File: config.mk
export PLATFORM = asap7
export DESIGN_NAME = fetch_stage
export DESIGN_NICKNAME = d
export VERILOG_FILES = /design/src/rtl/arm_pipe_pkg.sv /design/src/rtl/fd_pipe_reg.sv /design/src/rtl/fetch_stage.sv
export SDC_FILE = /design/constraint.sdc
export NUM_CORES = 1
export LEC_CHECK = 0
export ABC_AREA = 0
export ABC_CLOCK_PERIOD_IN_PS = 480
export BUFFER_PORTS_ARGS = -buffer_cell BUFx2_ASAP7_75t_R
export CAP_MARGIN = 10
export CORE_MARGIN = 1
export CORE_UTILIZATION = 30
export CORNER = BC
export DETAILED_ROUTE_END_ITERATION = 7
export PLACE_DENSITY = 0.56
export SYNTH_ARGS = -nofsm -noshare
export SYNTH_HDL_FRONTEND = slang
export SYNTH_SLANG_ARGS = --single-unit
File: constraint.sdc
# times in ps, capacitances in fF
create_clock -name clk -period 480 [get_ports clk]
set_input_delay 96 -clock clk [delete_from_list [all_inputs] [get_ports clk]]
set_output_delay 96 -clock clk [all_outputs]
set_load 10 [all_outputs]
File: src/rtl/arm_pipe_pkg.sv
// Shared types and constants for the ARM pipeline front end.
// Provides the fetch/decode pipeline payload, reset/bubble constants and
// a word-alignment helper for PC targets.
package arm_pipe_pkg;

  localparam int unsigned XLEN = 32;

  localparam logic [XLEN-1:0] RESET_PC  = 32'h0000_0000;
  localparam logic [XLEN-1:0] NOP_INSTR = 32'hE1A0_0000;  // MOV R0,R0 (AL)

  typedef struct packed {
    logic [XLEN-1:0] instr;
    logic [XLEN-1:0] pcplus4;
    logic [XLEN-1:0] pcplus8;
    logic            valid;
  } fd_reg_t;

  localparam fd_reg_t FD_BUBBLE = '{
    instr:   NOP_INSTR,
    pcplus4: '0,
    pcplus8: '0,
    valid:   1'b0
  };

  // Instruction addresses are word aligned; drop the byte offset.
  function automatic logic [XLEN-1:0] word_align(input logic [XLEN-1:0] addr);
    return {addr[XLEN-1:2], 2'b00};
  endfunction

endpackage

File: src/rtl/fd_pipe_reg.sv
// Fetch-to-decode pipeline register.
// Priority: reset/flush -> bubble, stall -> hold, load -> capture, else bubble.
// Ports: clk, reset (sync, active-high), flush, stall, load, d (payload in),
//        q (registered payload out).
module fd_pipe_reg
  import arm_pipe_pkg::*;
(
  input  logic    clk,
  input  logic    reset,
  input  logic    flush,
  input  logic    stall,
  input  logic    load,
  input  fd_reg_t d,
  output fd_reg_t q
);

  always_ff @(posedge clk) begin
    if (reset || flush) begin
      q <= FD_BUBBLE;
    end else if (stall) begin
      q <= q;
    end else if (load) begin
      q <= d;
    end else begin
      // No instruction arrived this cycle: insert exactly one bubble.
      q <= FD_BUBBLE;
    end
  end

endmodule

File: src/rtl/fetch_stage.sv
// Fetch stage: owns the PC, selects the next PC (branch > PC write > +4),
// drives instruction memory and fills the fetch-to-decode register.
// Ports: clk, reset (sync, active-high); hazard controls stall_f, stall_d,
//        flush_d; redirects branch_taken_e/branch_target_e and
//        pc_src_w/result_w; imem_addr/imem_rdata/imem_ready memory port;
//        decode outputs instr_d, pcplus4_d, pcplus8_d, valid_d; fetch_wait.
module fetch_stage
  import arm_pipe_pkg::*;
(
  input  logic            clk,
  input  logic            reset,
  input  logic            stall_f,
  input  logic            stall_d,
  input  logic            flush_d,
  input  logic            branch_taken_e,
  input  logic [XLEN-1:0] branch_target_e,
  input  logic            pc_src_w,
  input  logic [XLEN-1:0] result_w,
  output logic [XLEN-1:0] imem_addr,
  input  logic [XLEN-1:0] imem_rdata,
  input  logic            imem_ready,
  output logic [XLEN-1:0] instr_d,
  output logic [XLEN-1:0] pcplus4_d,
  output logic [XLEN-1:0] pcplus8_d,
  output logic            valid_d,
  output logic            fetch_wait
);

  logic [XLEN-1:0] pc_f;
  logic [XLEN-1:0] pcplus4_c;
  logic [XLEN-1:0] pcplus8_c;
  logic [XLEN-1:0] pc_next_c;
  logic            redirect_c;
  logic            fetch_ok_c;
  logic            pc_load_c;
  fd_reg_t         fd_d_c;
  fd_reg_t         fd_q;

  // Next-PC selection; a redirect overrides stalls and memory wait states.
  always_comb begin
    pcplus4_c  = pc_f + XLEN'(4);
    pcplus8_c  = pc_f + XLEN'(8);
    redirect_c = branch_taken_e | pc_src_w;
    fetch_ok_c = imem_ready & ~stall_f;
    pc_load_c  = redirect_c | fetch_ok_c;
    pc_next_c  = pcplus4_c;
    if (branch_taken_e) begin
      pc_next_c = word_align(branch_target_e);
    end else if (pc_src_w) begin
      pc_next_c = word_align(result_w);
    end
  end

  always_ff @(posedge clk) begin
    if (reset) begin
      pc_f <= RESET_PC;
    end else if (pc_load_c) begin
      pc_f <= pc_next_c;
    end
  end

  always_comb begin
    fd_d_c         = FD_BUBBLE;
    fd_d_c.instr   = imem_rdata;
    fd_d_c.pcplus4 = pcplus4_c;
    fd_d_c.pcplus8 = pcplus8_c;
    fd_d_c.valid   = 1'b1;
  end

  fd_pipe_reg u_fd_pipe_reg (
    .clk   (clk),
    .reset (reset),
    .flush (flush_d),
    .stall (stall_d),
    .load  (fetch_ok_c),
    .d     (fd_d_c),
    .q     (fd_q)
  );

  assign imem_addr  = pc_f;
  assign fetch_wait = ~imem_ready;
  assign instr_d    = fd_q.instr;
  assign pcplus4_d  = fd_q.pcplus4;
  assign pcplus8_d  = fd_q.pcplus8;
  assign valid_d    = fd_q.valid;

endmodule

==> results.md <==
- Area grow syn2layout: 21.7%
- Avg Vias per Cell: 7.19
- Seq cells post-synth: 123
- Initial core utilization: 30.3%
- HPWL Detailed: 2.08 mm
- TritonCTS Buffers: 17
- CTS clk-pin slew, worst paths: 11 ps
- Syn Std Cell Area: 96.4 um2
- Crit path time final: 306 ps
- Drt pass-1 iters: 4
- Final antenna-violating net count: 0
- Fmax: 3.27 GHz
- Die X: 19.9 um
- Final Hold Fails: 0
- Register area share after synthesis: 37.2%
- Reg2Reg Setup Slack: 199 ps
- IO Count: 234
- Cts repair resizes: 0
- Final number of setup-violating endpoints: 0
- Max-cap viol count: 0
- Post-CTS Hold Fix Bufs: 0
- Startpoint types: flop
- CTS tree: built
- RR Endpoint: u_fd_pipe_reg.q[62]$_SDFFE_PP0N_
- Root Driver: BUFx4
- Final nets: 1063
- Power per Cell Area: 8970 nW/um2
- Setup bufs post-CTS: 0
- Hold EP: u_fd_pipe_reg.q[63]$_SDFFE_PP0N_
- Crit path arrival time: 210 ps
- Final WL: 2.81 mm
- Synth Warn #: 1
- Final weighted congestion in routability-driven placement: 0.560
- Wirelength per Cell: 2.55 um
- # clock sinks: 123
- Mapped Cells: 778
- Data required time of the worst path: 384 ps
- Worst hold path depth: 1
- Yosys top cell by area: DFFHQNx1
- Clock Path Buffers: 2
- Die Height: 19.9 um
- Ys async rst share: 0%
- Post-DP Area: 112 um2
- Synth cell types: 36
- Leak Pwr: 70.3 nW
- Crit Path Category: reg -> out
- Mean Syn Cell Area: 0.124 um2
- R2r worst-path depth: 5
- Period utilization: 63.8%
- Crit-path max FO: 14
- Post-route DRC violation count: 0
- Die area: 397 um2
- Crit path launch: imem_addr[2]$_SDFFE_PP0P_
- First-pass GRT wire length: 4.10 mm
- Core area: 319 um2
- Design area: 117 um2
- Commonest non-fill, non-tap cell in the layout: BUFx2
- Initial DRC Count: 168
- Synth Flop Type: DFFHQNx1
- RSZ-0062 raised after global routing: no
- RR Startpoint: imem_addr[7]$_SDFFE_PP0P_
- Grt total ovfl: 0
- GRT Overall Usage: 8.53%
- Worst slew margin: 48.7%
- Most frequent cells in the layout: BUFx2, INVx1, DFFHQNx1
- Hold WC Path Type: reg -> reg
- Slew Viols, Final: 0
- Worst-Margin Slew: 164 ps
- Diode count: 0
- Largest net degree at the start of global routing: 75
- H-tree lvl count: 4
- Vias: 7934
- Largest stage delay on the critical path: 75 ps
- Post-synth top area share: 37.2%
- Setup TNS: 0 ps
- Crit-path cells: INVx1 -> BUFx2
- Synth top area cells: DFFHQNx1, AND2x2, INVx1, AO22x1, BUFx2
- Crit. End Element: output port
- Port Buffers: 223
- Layout cell share with drive strength beyond 1: 43.6%
- Vias in the first global route: 7074
- Critical hold path startpoint: u_fd_pipe_reg.q[63]$_SDFFE_PP0N_
- Status: finished clean
- FP Rows: 66
- VDD IR-drop max: 3.77 mV
- Skew-Pair Late Insertion Delay: 63 ps
- Slowest CP cell: DFFHQNx1
- Clock Skew: 3.86 ps
==> layout make-up <==
class	instances	area [um2]
Timing Repair Buffer	228	16.8
Tie cell	6	0.262
Clock inverter	3	0.219
Clock buffer	28	5.22
Multi-Input combinational cell	450	49.3
Tap cell	132	3.85
Fill cell	1604	201
Inverter	133	5.82
Sequential cell	123	35.9
==> synth_stat cells (4+ instances only) <==
cell      count
AOI211x1      4
OA211x2       8
AND3x1       14
AO221x1      24
AOI21x1       9
AND2x2       77
OAI21x1      24
XNOR2x2      11
OR3x1        31
OAI22x1      12
BUFx2        65
NOR2x1       14
NOR3x1        5
AO22x1       41
OR4x1        24
AO32x1       35
OR5x1         5
DFFHQNx1    123
OR2x2        16
NAND2x1      29
OA21x2       44
INVx1       133
AO21x1        8
==> flip-flops by register name (all words and copies together), names as in the netlist <==
signal and count:
u_fd_pipe_reg.q 93, imem_addr 30
==> stage by stage <==
| stage | instances | worst slack (ps) | hold WS [ps] | utilization (%) | power [mW] |
|---|---|---|---|---|---|
| after detailed placement | 1072 | 132 | 35.4 | 35.1 | 0.598 |
| after global placement | 1072 | 131 | 35.3 | 35.1 | 0.598 |
| after global routing | 1103 | 165 | 36.0 | 36.8 | 1.08 |
| after floorplan | 783 | 228 | 34.0 | - | 0.560 |
| final | 1103 | 174 | 35.5 | 36.8 | 1.05 |
| after CTS | 1103 | 171 | 35.8 | 36.8 | 1.06 |
==> how the worst max path moves through the flow <==
stage | endpoint | slack [ps] | cells after the start
after global placement | u_fd_pipe_reg.q[84]$_SDFFE_PP0N_ | 131 | 6
after CTS | imem_addr[2] | 171 | 2
after detailed placement | u_fd_pipe_reg.q[92]$_SDFFE_PP0N_ | 132 | 6
after global routing | imem_addr[2] | 165 | 2
after floorplan | imem_addr[7]$_SDFFE_PP0P_ | 228 | 6
final | imem_addr[2] | 174 | 2
==> power breakdown <==
| group | internal [mW] | total [mW] | switching (mW) | leakage [nW] |
|---|---|---|---|---|
| registers | 0.400 | 0.420 | 0.0204 | 19.9 |
| clock network | 0.301 | 0.465 | 0.164 | 5.03 |
| logic | 0.0659 | 0.166 | 0.101 | 45.4 |
| total | 0.767 | 1.05 | 0.284 | 70.3 |
==> per-layer routing <==
metal  vias to the layer above  track usage [%]  share of wire [%]  wire length (um)
M7                           -                0                  0                 0
M2                        4217             20.5                 42              1190
M6                           0                0                  0                 0
M5                           0             3.13                5.8               162
M3                         538             14.9                 42              1170
M1                        3017                -                  -                 -
M4                         162             3.60                 10               285
==> critical path, delay by kind of cell, from the launching register on <==
| family | cells | cell delay (ps) |
|---|---|---|
| DFF | 1 | 75 |
| buffers and inverters | 2 | 71 |
==> cell families after synthesis <==
logic type | synth area share, %
and+or+nand+nor | 20.9
other | 0.0454
AOI/OAI and AO/OA | 27.4
buffers and inverters | 11.7
xor gates and xnor gates | 2.71
DFF | 37.2
(Power assumes the default switching activity.)
